<file path="src/rtl/dmem_pkg.sv">
// dmem_pkg: shared types and widths for the data-memory controller.
//   ADDR_W / DATA_W  - core-side byte address and data widths
//   WORD_ADDR_W      - bus-side word address width (addr[31:2])
//   CNT_W            - timeout counter width, covers TIMEOUT_CYCLES up to 255
//   dmem_state_e     - controller FSM encoding
package dmem_pkg;

  localparam int unsigned ADDR_W      = 32;
  localparam int unsigned DATA_W      = 32;
  localparam int unsigned WORD_ADDR_W = 30;
  localparam int unsigned CNT_W       = 8;

  typedef enum logic [1:0] {
    StIdle   = 2'd0,
    StAccess = 2'd1,
    StDone   = 2'd2
  } dmem_state_e;

  // Word alignment test on a byte address.
  function automatic logic is_aligned(input logic [ADDR_W-1:0] a);
    return (a[1:0] == 2'b00);
  endfunction

endpackage

</file>
<file path="src/rtl/dmem_if.sv">
// dmem_if: single-outstanding memory bus between the controller and data memory.
//   bus_req   - request, held for the whole transaction
//   bus_we    - 1 = write, 0 = read
//   bus_addr  - word address
//   bus_wdata - write data
//   bus_ack   - one-cycle completion strobe from memory
//   bus_rdata - read data, valid with bus_ack
// master: the controller side; slave: the memory side.
interface dmem_if;
  import dmem_pkg::*;

  logic                   bus_req;
  logic                   bus_we;
  logic [WORD_ADDR_W-1:0] bus_addr;
  logic [DATA_W-1:0]      bus_wdata;
  logic                   bus_ack;
  logic [DATA_W-1:0]      bus_rdata;

  modport master (
    output bus_req,
    output bus_we,
    output bus_addr,
    output bus_wdata,
    input  bus_ack,
    input  bus_rdata
  );

  modport slave (
    input  bus_req,
    input  bus_we,
    input  bus_addr,
    input  bus_wdata,
    output bus_ack,
    output bus_rdata
  );

endinterface

</file>
<file path="src/rtl/dmem_timeout_cnt.sv">
// dmem_timeout_cnt: counts bus cycles spent waiting for an acknowledge.
//   clk_i     - clock
//   rst_ni    - asynchronous active-low reset
//   clear_i   - force the count to zero (held while no transaction is pending)
//   enable_i  - advance the count by one this cycle
//   expired_o - high during the TIMEOUT_CYCLES-th waiting cycle
module dmem_timeout_cnt
  import dmem_pkg::*;
#(
  parameter int unsigned TIMEOUT_CYCLES = 255
) (
  input  logic clk_i,
  input  logic rst_ni,
  input  logic clear_i,
  input  logic enable_i,
  output logic expired_o
);

  // The count holds the number of already-elapsed waiting cycles, so the
  // current cycle is the last allowed one when the count reaches N-1.
  localparam logic [CNT_W-1:0] LastCnt = CNT_W'(TIMEOUT_CYCLES - 1);

  logic [CNT_W-1:0] cnt_q, cnt_d;

  always_comb begin
    cnt_d = cnt_q;
    if (clear_i) begin
      cnt_d = '0;
    end else if (enable_i && (cnt_q != LastCnt)) begin
      cnt_d = cnt_q + 1'b1;
    end
  end

  always_ff @(posedge clk_i or negedge rst_ni) begin
    if (!rst_ni) begin
      cnt_q <= '0;
    end else begin
      cnt_q <= cnt_d;
    end
  end

  assign expired_o = (cnt_q == LastCnt);

endmodule

</file>
<file path="src/rtl/dmem_ctrl.sv">
// dmem_ctrl: stalls the core while a single load/store runs on the memory bus.
//   clk, rst_n     - clock, asynchronous active-low reset
//   mem_enable_n   - active-low access request from decode
//   mem_read_n     - active-low load qualifier
//   mem_write_n    - active-low store qualifier (wins over load)
//   addr, wdata    - byte address and store data
//   stall          - core holds PC/instruction while high
//   rdata          - load result, held until the next load/timeout/misalign
//   err            - one-cycle pulse on misaligned access or bus timeout
//   bus            - memory bus, master side
module dmem_ctrl
  import dmem_pkg::*;
#(
  parameter int unsigned TIMEOUT_CYCLES = 255
) (
  input  logic              clk,
  input  logic              rst_n,
  input  logic              mem_enable_n,
  input  logic              mem_read_n,
  input  logic              mem_write_n,
  input  logic [ADDR_W-1:0] addr,
  input  logic [DATA_W-1:0] wdata,
  output logic              stall,
  output logic [DATA_W-1:0] rdata,
  output logic              err,
  dmem_if.master            bus
);

  dmem_state_e            state_q;
  logic [WORD_ADDR_W-1:0] addr_q;
  logic [DATA_W-1:0]      wdata_q;
  logic                   we_q;
  logic [DATA_W-1:0]      rdata_q;

  logic req_valid, aligned, start, misalign, in_access, expired, timeout;

  assign req_valid = !mem_enable_n && (!mem_read_n || !mem_write_n);
  assign aligned   = is_aligned(addr);
  assign start     = (state_q == StIdle) && req_valid && aligned;
  assign misalign  = (state_q == StIdle) && req_valid && !aligned;
  assign in_access = (state_q == StAccess);
  // An ack arriving in the last allowed cycle still completes normally.
  assign timeout   = in_access && !bus.bus_ack && expired;

  dmem_timeout_cnt #(
    .TIMEOUT_CYCLES(TIMEOUT_CYCLES)
  ) u_timeout_cnt (
    .clk_i    (clk),
    .rst_ni   (rst_n),
    .clear_i  (!in_access),
    .enable_i (in_access && !bus.bus_ack),
    .expired_o(expired)
  );

  always_ff @(posedge clk or negedge rst_n) begin
    if (!rst_n) begin
      state_q <= StIdle;
      addr_q  <= '0;
      wdata_q <= '0;
      we_q    <= 1'b0;
      rdata_q <= '0;
    end else begin
      unique case (state_q)
        StIdle: begin
          if (start) begin
            addr_q  <= addr[ADDR_W-1:2];
            wdata_q <= wdata;
            we_q    <= !mem_write_n;
            state_q <= StAccess;
          end else if (misalign) begin
            rdata_q <= '0;
          end
        end
        StAccess: begin
          if (bus.bus_ack) begin
            if (!we_q) begin
              rdata_q <= bus.bus_rdata;
            end
            state_q <= StDone;
          end else if (expired) begin
            rdata_q <= '0;
            state_q <= StDone;
          end
        end
        StDone: begin
          // Result-visible cycle; a request seen here is not accepted.
          state_q <= StIdle;
        end
        default: begin
          state_q <= StIdle;
        end
      endcase
    end
  end

  // stall/err look at live request inputs, so keep them quiet while in reset.
  assign stall         = rst_n && (start || in_access);
  assign err           = rst_n && (misalign || timeout);
  assign rdata         = rdata_q;
  assign bus.bus_req   = in_access;
  assign bus.bus_we    = we_q;
  assign bus.bus_addr  = addr_q;
  assign bus.bus_wdata = wdata_q;

endmodule
</file>
<file path="src/flat_wrapper.sv">
// flat-port wrapper written by rule: the top's interface ports become plain ports
module dmem_ctrl_flat import dmem_pkg::*;
#(
  parameter int unsigned TIMEOUT_CYCLES = 255
)
  (clk, rst_n, mem_enable_n, mem_read_n, mem_write_n, addr, wdata, stall, rdata, err, bus_bus_req, bus_bus_we, bus_bus_addr, bus_bus_wdata, bus_bus_ack, bus_bus_rdata);
  dmem_if bus_i ();
  input  logic clk;
  input  logic rst_n;
  input  logic mem_enable_n;
  input  logic mem_read_n;
  input  logic mem_write_n;
  input  logic [ADDR_W-1:0] addr;
  input  logic [DATA_W-1:0] wdata;
  output logic stall;
  output logic [DATA_W-1:0] rdata;
  output logic err;
  output wire logic [$bits(bus_i.bus_req)-1:0] bus_bus_req;
  output wire logic [$bits(bus_i.bus_we)-1:0] bus_bus_we;
  output wire logic [$bits(bus_i.bus_addr)-1:0] bus_bus_addr;
  output wire logic [$bits(bus_i.bus_wdata)-1:0] bus_bus_wdata;
  input wire logic [$bits(bus_i.bus_ack)-1:0] bus_bus_ack;
  input wire logic [$bits(bus_i.bus_rdata)-1:0] bus_bus_rdata;
  assign bus_bus_req = bus_i.bus_req;
  assign bus_bus_we = bus_i.bus_we;
  assign bus_bus_addr = bus_i.bus_addr;
  assign bus_bus_wdata = bus_i.bus_wdata;
  assign bus_i.bus_ack = bus_bus_ack;
  assign bus_i.bus_rdata = bus_bus_rdata;
  dmem_ctrl #(.TIMEOUT_CYCLES(TIMEOUT_CYCLES)) u_core (.clk(clk), .rst_n(rst_n), .mem_enable_n(mem_enable_n), .mem_read_n(mem_read_n), .mem_write_n(mem_write_n), .addr(addr), .wdata(wdata), .stall(stall), .rdata(rdata), .err(err), .bus(bus_i));
endmodule
</file>
<file path="config.mk">
export PLATFORM = ihp-sg13g2
export DESIGN_NAME = dmem_ctrl_flat
export DESIGN_NICKNAME = d
export VERILOG_FILES = /design/src/rtl/dmem_pkg.sv /design/src/rtl/dmem_if.sv /design/src/rtl/dmem_timeout_cnt.sv /design/src/rtl/dmem_ctrl.sv /design/src/flat_wrapper.sv
export SDC_FILE = /design/constraint.sdc
export NUM_CORES = 1
export LEC_CHECK = 0
export BUFFER_PORTS_ARGS = -buffer_cell sg13g2_buf_4
export CAP_MARGIN = 10
export CORE_ASPECT_RATIO = 1.1
export CORE_MARGIN = 22
export CORE_UTILIZATION = 40
export CTS_CLUSTER_SIZE = 6
export DETAILED_ROUTE_END_ITERATION = 12
export PLACE_DENSITY = 0.68
export SYNTH_ARGS = -nofsm -noshare
export SYNTH_HDL_FRONTEND = slang
export SYNTH_SLANG_ARGS = --single-unit
</file>
<file path="constraint.sdc">
create_clock -name clk -period 1.7 [get_ports clk]
set_input_delay 0.425 -clock clk [delete_from_list [all_inputs] [get_ports clk]]
set_output_delay 0.425 -clock clk [all_outputs]
set_load 0.02 [all_outputs]
</file>
**Word-level counts from Yosys, hierarchy flattened**

Index checks and enable logic that the tools add are counted.

- Logic and storage cells: 51
- Bits in latches: 0
- Bits in read-only memories: 0
- RAM bits: 0
- Flip-flop bits (word level): 105
- Bits of input ports: 102
- Memories: 0

- Reduce and logical (&&, ||, !) cells: 23
- $mul: 0
- Order comparisons: 0
- Mux-type cells: 12
- Bitwise operators: 0
- Shifts and indexed selects: 0
- Divide/modulo/power cells: 0
- Add/subtract/negate cells: 1
- Equal/unequal tests: 9

Operator list:

| kind | number |
|---|---|
| 2-to-1 mux 32 bit | 5 |
| case mux 32 bit (2 select lines) | 1 |
| 2-to-1 mux 8 bit | 2 |
| logical AND 1 bit | 9 |
| adder 8 x 1 -> 8 bit, second input constant | 1 |
| == test 8 bit, second input constant | 1 |
| inequality test 8 bit, second input constant | 1 |
| 2-to-1 mux 2 bit | 3 |
| inequality test 3 bit, second input constant | 2 |
| logical NOT 1 bit | 5 |
| AND reduction 5 bit | 1 |
| logical NOT 2 bit | 2 |
| inequality test 2 x 1 -> 1 bit, second input constant | 2 |
| inequality test 2 bit, second input constant | 2 |
| case mux 2 bit (2 select lines) | 1 |
| AND reduction 2 bit | 2 |
| logical OR 1 bit | 3 |
| == test 2 x 1 -> 1 bit, second input constant | 1 |
| nonzero test 2 bit | 1 |

**Logic depth before layout (Yosys ltp)**

Gate-level depths: netlist of run 1.

- Depth in word-level cells: 8
- Gate-level depth with buffers: 6

**Hierarchy**

Synthesis of run 1 repeated with hierarchy kept, for this count alone.

- Cells, all modules: 301
- Area, all modules: 7916.2 µm²

Modules (own cells, without submodules):

| module | sequential area each (µm²) | instances | area each (µm²) | cells each |
|---|---|---|---|---|
| dmem_ctrl | 4751.9 | 1 | 7206.8 | 261 |
| dmem_timeout_cnt | 391.9 | 1 | 709.4 | 40 |

**Worst setup path before layout of run 1**

No wires, ideal clock.

- Kind: input-to-output
- Start point: in mem_enable_n
- End point: out stall
- Path slack: 43 ps
- Path buffers: 2
- Stages: 5
- Arrival: 1232 ps
- Cell sequence: nor4_1 -> nand2_1 -> buf_1 -> buf_1 -> a21oi_1

- Longest elaborated chain between the ends: 6

Ends and longest elaborated chain:

| element | line | text |
|---|---|---|
| start: declaration | flat_wrapper.sv:10 | `input logic mem_enable_n;` |
| logical NOT 1 bit | dmem_ctrl.sv:37 | `assign req_valid = !mem_enable_n && (!mem_read_n \|\| !mem_write_n);` |
| logical AND 1 bit | dmem_ctrl.sv:37 |  |
| logical AND 1 bit (2 in series) | dmem_ctrl.sv:39 | `assign start = (state_q == StIdle) && req_valid && aligned;` |
| logical OR 1 bit | dmem_ctrl.sv:97 | `assign stall = rst_n && (start \|\| in_access);` |
| logical AND 1 bit | dmem_ctrl.sv:97 |  |
| end: declaration | flat_wrapper.sv:15 | `output logic stall;` |

Every way passes these cells.

**Worst setup path in the final report of run 1**

- Start point: reg u_core.u_timeout_cnt.cnt_q[3]
- End point: out err

- Longest elaborated chain between the ends: 4

Ends and longest elaborated chain:

| element | line | text |
|---|---|---|
| start: declaration | dmem_timeout_cnt.sv:23 | `logic [CNT_W-1:0] cnt_q, cnt_d;` |
| start signal: assignment | dmem_timeout_cnt.sv:38 | `cnt_q <= cnt_d;` |
| == test 8 bit | dmem_timeout_cnt.sv:42 | `assign expired_o = (cnt_q == LastCnt);` |
| logical AND 1 bit | dmem_ctrl.sv:43 | `assign timeout = in_access && !bus.bus_ack && expired;` |
| logical OR 1 bit | dmem_ctrl.sv:98 | `assign err = rst_n && (misalign \|\| timeout);` |
| logical AND 1 bit | dmem_ctrl.sv:98 |  |
| end: declaration | flat_wrapper.sv:17 | `output logic err;` |

Every way passes these cells.

==> metrics, run 1 <==
Worst Path Arrival ~1200 ps; flops & latches, synth around 110; antenna violations before repair 0; layout cell share with drive strength beyond 1 0.367; FMAX roughly 620 MHz; TritonRoute pass-1 iters 5; Worst-path clk slew 30 ps; endpoint type of the worst setup path output port; # setup viols final 0; first-pass GRT wire length 30.8 mm; Ports 200; floorplan row count 39; Die Area 35500 um2; CTS Buffer Depth 2; Power Density 651 nW/um2; Min Clock Period, post-route 1610 ps; Crit. Startpoint u_core.u_timeout_cnt.cnt_q[3]$_DFFE_PN0P_; WP depth 5; final hold viol count 0; total negative slack 0 ps; Critical Path Max Stage Delay 210 ps; Final #Nets just over 700; CP Launch Type flop; MaxCap Viol Count 0; CTS Buf Count 17; Syn Std Cell Area roughly 8300 um2; failing checks max-fanout violations; Final Max Tran Viols 0; clk root buf buf_8; worst slew pin tran slightly below 300 ps; max-fanout violation count 1; kind of critical path reg2out; period utilization 0.949; largest net degree at the start of global routing 17; post-route DRC violation count 0; final std cells w/o fill a little over 600; sequential share of the synthesized area 0.618; Cells after DPL 593; critical-path maximum fanout 3; drt first-iter violations 160; Netlist cell types 24; I/O Buffers approximately 200; Hold Path Origin mem_write_n; Routed Antenna Nets 0; synthesized area per cell 23.9 um2; gr ovfl total 0; WHS Path Cells 2; TritonCTS clock tree built; All-Layer GR Usage 0.0782; Diodes inserted 0; most frequent cells in the layout buf_4, dfrbpq_1, buf_1; Slew Limit Headroom 0.884; final RePlAce weighted congestion 0.627; Die X roughly 180 um; Clock Sinks ~110; slowest CP cell dfrbpq_1; Worst Skew 1.82 ps; Initial Util 0.412; via count of the first global-routing pass between 4000 and 5000; Post-Route Utilization 0.604; die height slightly below 200 um; Area growth syn-to-layout 46.7%; Clock Latency Late Sink 290 ps; origin of the critical flop-to-flop path u_core.u_timeout_cnt.cnt_q[3]$_DFFE_PN0P_; final instance area between 10000 and 15000 um2; Worst Hold Class in2reg; DP HPWL around 17 mm; vias per cell 5.76; tap cells 0; DP Area roughly 11000 um2; Gate Count Post-Synth roughly 350; flop-to-flop setup slack ~220 ps; detailed-route wire length about 21 mm; Vias about 3600; area of the core 20200 um2; most common cell after layout, fill and taps aside buf_4; maximum VDD drop about 0.0060 V; critical path's top delay family simple AND/OR/NAND/NOR gates; worst path required time between 1000 and 1500 ps; CP bufs+invs 1; status finished, violations left; Yosys warnings 1; cells on worst reg2reg path 7; Synth Net Count 451; number of H-tree levels 4; leak pwr between 0.6 and 0.7 uW; wire per inst 33.4 um; Cell Chain, Critical Path nand4_1 > nor4_2 > a22oi_1 > nor2_2 > buf_4
-- per-layer routing --
layer / global-route usage / vias up / wire length [um]
Metal1: - / 1910 / -
Metal2: 0.180 / 1609 / 10200
Metal3: 0.137 / 45 / 10100
Metal4: 0 / 0 / 379
Metal5: 0 / - / 0
-- per-stage QoR --
stage,setup slack [ps],power [uW],hold WS [ps]
after global routing,-53.3,8240,274
final,86.9,7960,297
after global placement,117,5870,311
after detailed placement,74.3,5890,313
after CTS,31.5,8040,283
after floorplan,42.8,4900,299
-- where the power goes --
part           total (uW)  internal (uW)  switching, uW
clock network        2130           1420            705
logic                1600            886            710
registers            4240           4030            211
-- synthesized netlist by cell type (all sizes together) --
cell type | number | area [um2]
nand3b | 1 | 12.7
mux2 | 62 | 1120
nand2b | 2 | 18.1
nor4 | 3 | 54.4
a21oi | 3 | 27.2
xnor2 | 7 | 102
buf | 33 | 396
nor3 | 3 | 27.2
nor2b | 1 | 9.07
or3 | 1 | 14.5
nand2 | 5 | 36.3
nor2 | 14 | 102
a21o | 33 | 419
a22oi | 1 | 10.8
or2 | 1 | 9.07
dfrbpq | 105 | 5140
a221oi | 32 | 464
o21ai | 33 | 299
inv | 7 | 38.1
and2 | 1 | 9.07
nand4 | 1 | 10.9
-- repair_timing --
action                     CTS  global route
setup endpoints to repair    0             1
gates resized for setup      0             1
hold endpoints to repair     0             0
setup buffers                0             2
hold buffers                 0             0
-- final cells by class --
class | instances | area (um2)
sequential | 105 | 5140
fill | 981 | 8020
timing repair buffer | 279 | 3490
clock inverter | 7 | 38.1
multi-input combinational | 204 | 2750
clock buffer | 17 | 749
inverter | 7 | 38.1
-- kinds of logic after synthesis --
logic type | after synthesis | synth area share
mux | 62 | 0.135
xor+xnor | 7 | 0.0122
simple gates | 33 | 0.0364
buf+inv | 40 | 0.0521
flops | 105 | 0.618
compound gates | 102 | 0.147
-- worst paths after layout --
path	end
max reg2reg	u_core.rdata[1]$_DFFE_PN0P_
max in group asynchronous	u_core.bus.bus_wdata[13]$_DFFE_PN0P_
min in group asynchronous	u_core.bus.bus_addr[15]$_DFFE_PN0P_
min reg2reg	u_core.bus.bus_addr[0]$_DFFE_PN0P_
min	u_core.bus.bus_we$_DFFE_PN0P_
max	err
-- flip-flops by register name, indices dropped and copies added, names as in the netlist --
signal	flops
u_core.bus.bus_addr	30
u_core.bus.bus_wdata	32
u_core.bus.bus_we	1
u_core.rdata	32
u_core.state_q	2
u_core.u_timeout_cnt.cnt_q	8
Note: power is estimated with default switching activity, not from simulation.
==> inputs of run 2 (changes only) <==
--- a/config.mk
+++ b/config.mk
@@ -12,7 +12,8 @@
 export CORE_UTILIZATION = 40
 export CTS_CLUSTER_SIZE = 6
 export DETAILED_ROUTE_END_ITERATION = 12
-export PLACE_DENSITY = 0.68
+export HOLD_SLACK_MARGIN = 0.05
+export PLACE_DENSITY = 0.71
 export SYNTH_ARGS = -nofsm -noshare
 export SYNTH_HDL_FRONTEND = slang
 export SYNTH_SLANG_ARGS = --single-unit
==> constraint.sdc (replaced) <==
create_clock -name clk -period 1.3 [get_ports clk]
set_input_delay 0.325 -clock clk [delete_from_list [all_inputs] [get_ports clk]]
set_output_delay 0.325 -clock clk [all_outputs]
set_load 0.02 [all_outputs]
==> run 2 against run 1 <==
  * The run ends with max-fanout violations, negative setup slack unresolved
  * Sequential power rose by 31%
  * Clock-buffer cell count is 8 higher
  * Global-route usage hardly changed
  * Via count up 1.7%
  * Critical endpoint unchanged
  * Total power grew 33%
==> metrics, run 2 (synthesized netlist as in run 1, its figures left out) <==
Final #Nets ~720; Setup crit end err; I/O Buffers approximately 200; post-route DRC violation count 0; Worst Hold Class in2reg; Post-Route Utilization 0.621; Worst Skew 6.41 ps; detailed-route wire length approximately 21 mm; Diodes inserted 0; Worst Path Arrival around 1100 ps; Crit. Startpoint u_core.u_timeout_cnt.cnt_q[2]$_DFFE_PN0P_; Power Density approximately 840 nW/um2; status finished, violations left; via count of the first global-routing pass roughly 4100; endpoint type of the worst setup path output port; cells on worst reg2reg path 9; All-Layer GR Usage 0.0786; area of the core 20200 um2; FMAX between 700 and 800 MHz; first-pass GRT wire length between 30 and 40 mm; Final Max Tran Viols 0; Clock Latency Late Sink approximately 290 ps; layout cell share with drive strength beyond 1 0.403; floorplan row count 39; most common cell after layout, fill and taps aside buf_4; Die Area 35500 um2; die height ~200 um; origin of the critical flop-to-flop path u_core.state_q[1]$_DFFE_PN0P_; final RePlAce weighted congestion approximately 0.64; tap cells 0; leak pwr 0.606 uW; MaxCap Viol Count 0; period utilization 1.10; drt first-iter violations 200; most frequent cells in the layout buf_4, dfrbpq_1, buf_1; Reg-to-Reg End u_core.rdata[7]$_DFFE_PN0P_; Initial Util 0.412; footprint of the multi-input gates 2770 um2; register area between 5000 and 6000 um2; number of H-tree levels 4; final hold viol count 0; TritonCTS clock tree built; total negative slack -145 ps; pre-CTS WS -90.7 ps; RSZ-0062 raised after global routing true; Design Power 10600 uW; Cell Chain, Critical Path nand4_1 > nor4_2 > a22oi_1 > nor2_2 > buf_8; largest net degree at the start of global routing 17; antenna violations before repair 0; kind of critical path reg2out; Vias 3623; vias per cell ~5.7; gr ovfl total 0; clk root buf buf_8; failing checks max-fanout violations, negative setup slack; fill cell count 970; worst slew pin tran 251 ps; Min Clock Period, post-route approximately 1400 ps; # setup viols final 2; maximum VDD drop 0.0157 V; Clock Sinks roughly 110; critical-path maximum fanout 2; Slew Limit Headroom 0.900; wire per inst 32.6 um; PnR worst setup slack -128 ps; Critical Path Max Stage Delay ~180 ps; worst path required time approximately 980 ps; hold buffers post-CTS 0; Area growth syn-to-layout 50.9%; flop-to-flop setup slack approximately 40 ps; DP HPWL between 15 and 20 mm; CTS Buffer Depth 2; Routed Antenna Nets 0; Die X roughly 180 um; Ports 200; TritonRoute pass-1 iters 4; Worst-path clk slew 30 ps; CTS Buf Count 17; max-fanout violation count 1; CP Launch Type flop; slowest CP cell dfrbpq_2
run 2: cell count changes in the layout (fill, tap and decap cells not counted), sizes merged:
cell,change
buf,+16
run 2: repair_timing:
item / in CTS / in global routing
setup endpoints to repair: 3 / 37
gates cloned: 0 / 0
setup buffers: 9 / 7
resized for setup: 20 / 6
pin swaps: 13 / 3
run 2: worst min-delay path by stage:
stage / startpoint / end / slack (ps) / cells past startpoint
6_report: bus_bus_rdata[5] / u_core.rdata[5]$_DFFE_PN0P_ / 210 / 2
5_1_grt: bus_bus_rdata[9] / u_core.rdata[9]$_DFFE_PN0P_ / 180 / 2
4_1_cts: bus_bus_rdata[5] / u_core.rdata[5]$_DFFE_PN0P_ / 200 / 2
3_5_place_dp: u_core.bus.bus_addr[26]$_DFFE_PN0P_ / u_core.bus.bus_addr[26]$_DFFE_PN0P_ / 310 / 1
3_3_place_gp: u_core.bus.bus_wdata[29]$_DFFE_PN0P_ / u_core.bus.bus_wdata[29]$_DFFE_PN0P_ / 310 / 1
2_1_floorplan: u_core.u_timeout_cnt.cnt_q[7]$_DFFE_PN0P_ / u_core.u_timeout_cnt.cnt_q[7]$_DFFE_PN0P_ / 300 / 2
run 2: worst max-delay path: cells and delay by family, from the launching register on:
family          cells  cell delay, ps
buf+inv             1             100
flops               1             180
compound gates      1             110
simple gates        3             430
run 2: metal layers:
layer | track usage | vias to the layer above | wire [um]
Metal1 | - | 1933 | -
Metal2 | 0.171 | 1648 | 9730
Metal3 | 0.146 | 42 | 10900
Metal4 | 0 | 0 | 131
Metal5 | 0 | - | 0
run 2: through the flow:
| step | cells | hold slack [ps] | instance area [um2] |
|---|---|---|---|
| 2_1_floorplan | 349 | 299 | 8340 |
| 3_5_place_dp | 593 | 312 | 11500 |
| 3_3_place_gp | 591 | 312 | 11500 |
| 6_report | 635 | 215 | 12600 |
| 4_1_cts | 634 | 200 | 12500 |
| 5_1_grt | 635 | 184 | 12600 |
run 2: final cells by class:
cell class,count,share of cell area
Sequential cell,105,0.410
Timing Repair Buffer,287,0.299
Multi-Input combinational cell,204,0.221
Clock buffer,25,0.0643
Inverter,7,0.00318
Clock inverter,7,0.00303
run 2: power by group:
| group | switching (uW) | internal, uW |
|---|---|---|
| registers | 278 | 5270 |
| logic | 948 | 1190 |
| clock network | 946 | 1930 |
==> inputs of run 3 (changes only) <==
==> constraint.sdc (replaced) <==
create_clock -name clk -period 1.3 [get_ports clk]
set_input_delay 0.325 -clock clk [delete_from_list [all_inputs] [get_ports clk]]
set_output_delay 0.325 -clock clk [all_outputs]
set_load 0.005 [all_outputs]
==> run 3 against run 2 <==
  * First-iteration DRC count down 30%
  * Combinational power is 17% lower
  * The run still ends with max-fanout violations, negative setup slack unresolved
  * Largest power group unchanged
  * Critical path depth stayed put
  * Clock-buffer cell count down 8
  * Clock skew is essentially flat
==> metrics, run 3 (synthesized netlist as in run 1, its figures left out) <==
DP Area between 10000 and 15000 um2; routed length on Metal4 about 220 um; Routed Antenna Nets 0; DR WL Metal3 8.67 mm; die height 195 um; Worst Skew about 6.3 ps; Die Area between 30000 and 40000 um2; Worst Path Arrival between 1000 and 1500 ps; final RePlAce weighted congestion between 0.6 and 0.7; PnR worst setup slack -128 ps; leak pwr 0.603 uW; worst slew pin tran 246 ps; fill cell count roughly 1000; Die X approximately 180 um; critical-path maximum fanout 2; endpoint type of the worst setup path output port; floorplan row count 39; clk root buf buf_8; antenna violations before repair 0; final instance area ~13000 um2; area of the core roughly 20000 um2; Clock Sinks roughly 110; max-fanout violation count 1; CTS Buffer Depth 2; most common cell after layout, fill and taps aside buf_4; Diodes inserted 0; RSZ-0062 raised after global routing true; worst path required time 980 ps; clock power share 0.275; final hold viol count 0; Vias 3600; Int Power roughly 8300 uW; Area growth syn-to-layout 50.6%; Initial Util 0.412; sw power between 1500 and 2000 uW; Critical Path Max Stage Delay 200 ps; maximum VDD drop 0.00682 V; slowest CP cell dfrbpq_1; period utilization 1.10; Final #Nets roughly 730; DP HPWL about 17 mm; Ports 200; status finished, violations left; footprint of the multi-input gates approximately 2800 um2; I/O Buffers approximately 200; All-Layer GR Usage 0.0780; post-route DRC violation count 0; Slew Limit Headroom 0.902; TritonRoute pass-1 iters 4; MaxCap Viol Count 0; CP Launch Type flop; wire per inst 32.5 um; detailed-route wire length about 20 mm; FMAX around 700 MHz; number of H-tree levels 4; Worst-path clk slew around 30 ps; via count of the first global-routing pass about 4000; WL Metal2 ~12 mm; Final Max Tran Viols 0; tap cells 0; TritonCTS clock tree built; gr ovfl total 0; Min Clock Period, post-route approximately 1400 ps; flop-to-flop setup slack ~90 ps; CTS Buf Count 17; Clock Latency Late Sink roughly 290 ps; largest net degree at the start of global routing 17; first-pass GRT wire length 30.7 mm; pre-CTS WS -70.4 ps; layout cell share with drive strength beyond 1 0.420; Cell Chain, Critical Path nand4_1 > nor4_2 > a22oi_1 > nor2_1 > buf_4; # setup viols final 2; final hold slack 195 ps; combinational fraction of design power 0.176; Sequential Power Share 0.549; switching fraction of total power 0.174; vias per cell approximately 5.7; drt first-iter violations 140; register area approximately 5000 um2; most frequent cells in the layout buf_4, dfrbpq_1, mux2_1; Power Density approximately 800 nW/um2; failing checks max-fanout violations, negative setup slack; Worst Hold Class in2reg; kind of critical path reg2out
-- run 3: cell count changes in the layout (fill, tap and decap cells not counted), sizes merged --
cell,change
buf,-6
-- run 3: per-layer routing --
metal | vias up | GRT usage | part of all wire
Metal1 | 1922 | - | -
Metal2 | 1624 | 0.201 | 0.56
Metal3 | 52 | 0.119 | 0.42
Metal4 | 2 | 0.00113 | 0.011
Metal5 | - | 0 | 0.00059
-- run 3: power groups by stage --
stage | Combinational [uW] | Clock [uW] | Sequential (uW)
after global placement | 1740 | 0 | 5570
after floorplan | 537 | 0 | 5500
after global routing | 1920 | 2950 | 5600
after detailed placement | 1770 | 0 | 5580
after CTS | 1780 | 2820 | 5550
final | 1780 | 2770 | 5540
-- run 3: cell type report --
| type | instances | share of cell area |
|---|---|---|
| repair buffers | 289 | 0.301 |
| multi-input cells | 204 | 0.222 |
| flip-flops and latches | 105 | 0.410 |
| clock buffers | 17 | 0.0597 |
| inverters | 7 | 0.00405 |
| clock inverters | 7 | 0.00304 |
-- run 3: worst paths after layout --
kind / startpoint / endpoint / cells past startpoint
max: u_core.u_timeout_cnt.cnt_q[5]$_DFFE_PN0P_ / err / 5
min: mem_write_n / u_core.bus.bus_we$_DFFE_PN0P_ / 2
max reg2reg: u_core.state_q[1]$_DFFE_PN0P_ / u_core.rdata[1]$_DFFE_PN0P_ / 8
min reg2reg: u_core.bus.bus_addr[8]$_DFFE_PN0P_ / u_core.bus.bus_addr[8]$_DFFE_PN0P_ / 1
max in group asynchronous: rst_n / u_core.bus.bus_addr[4]$_DFFE_PN0P_ / 3
min in group asynchronous: rst_n / u_core.bus.bus_wdata[4]$_DFFE_PN0P_ / 2
-- run 3: repair_timing --
item / in CTS / in global routing
gates resized for setup: 5 / 22
hold buffers: 0 / 0
pin swaps: 1 / 2
setup buffers: 4 / 2
endpoints found under the setup margin: 3 / 12
-- run 3: through the flow --
stage	utilization	setup TNS, ps	power (uW)	cells
after floorplan	-	-36.4	6040	349
after detailed placement	0.571	-1750	7350	599
after global routing	0.620	-335	10500	629
final	0.620	-154	10100	629
after global placement	0.571	-1470	7310	599
after CTS	0.612	-355	10200	627
-- run 3: critical path, delay by kind of cell, from the launching register on --
kind                   cells  cell delay (ps)
AO/OA/AOI/OAI              1               90
buffers and inverters      1              110
flip-flops                 1              200
AND/OR/NAND/NOR            3              410
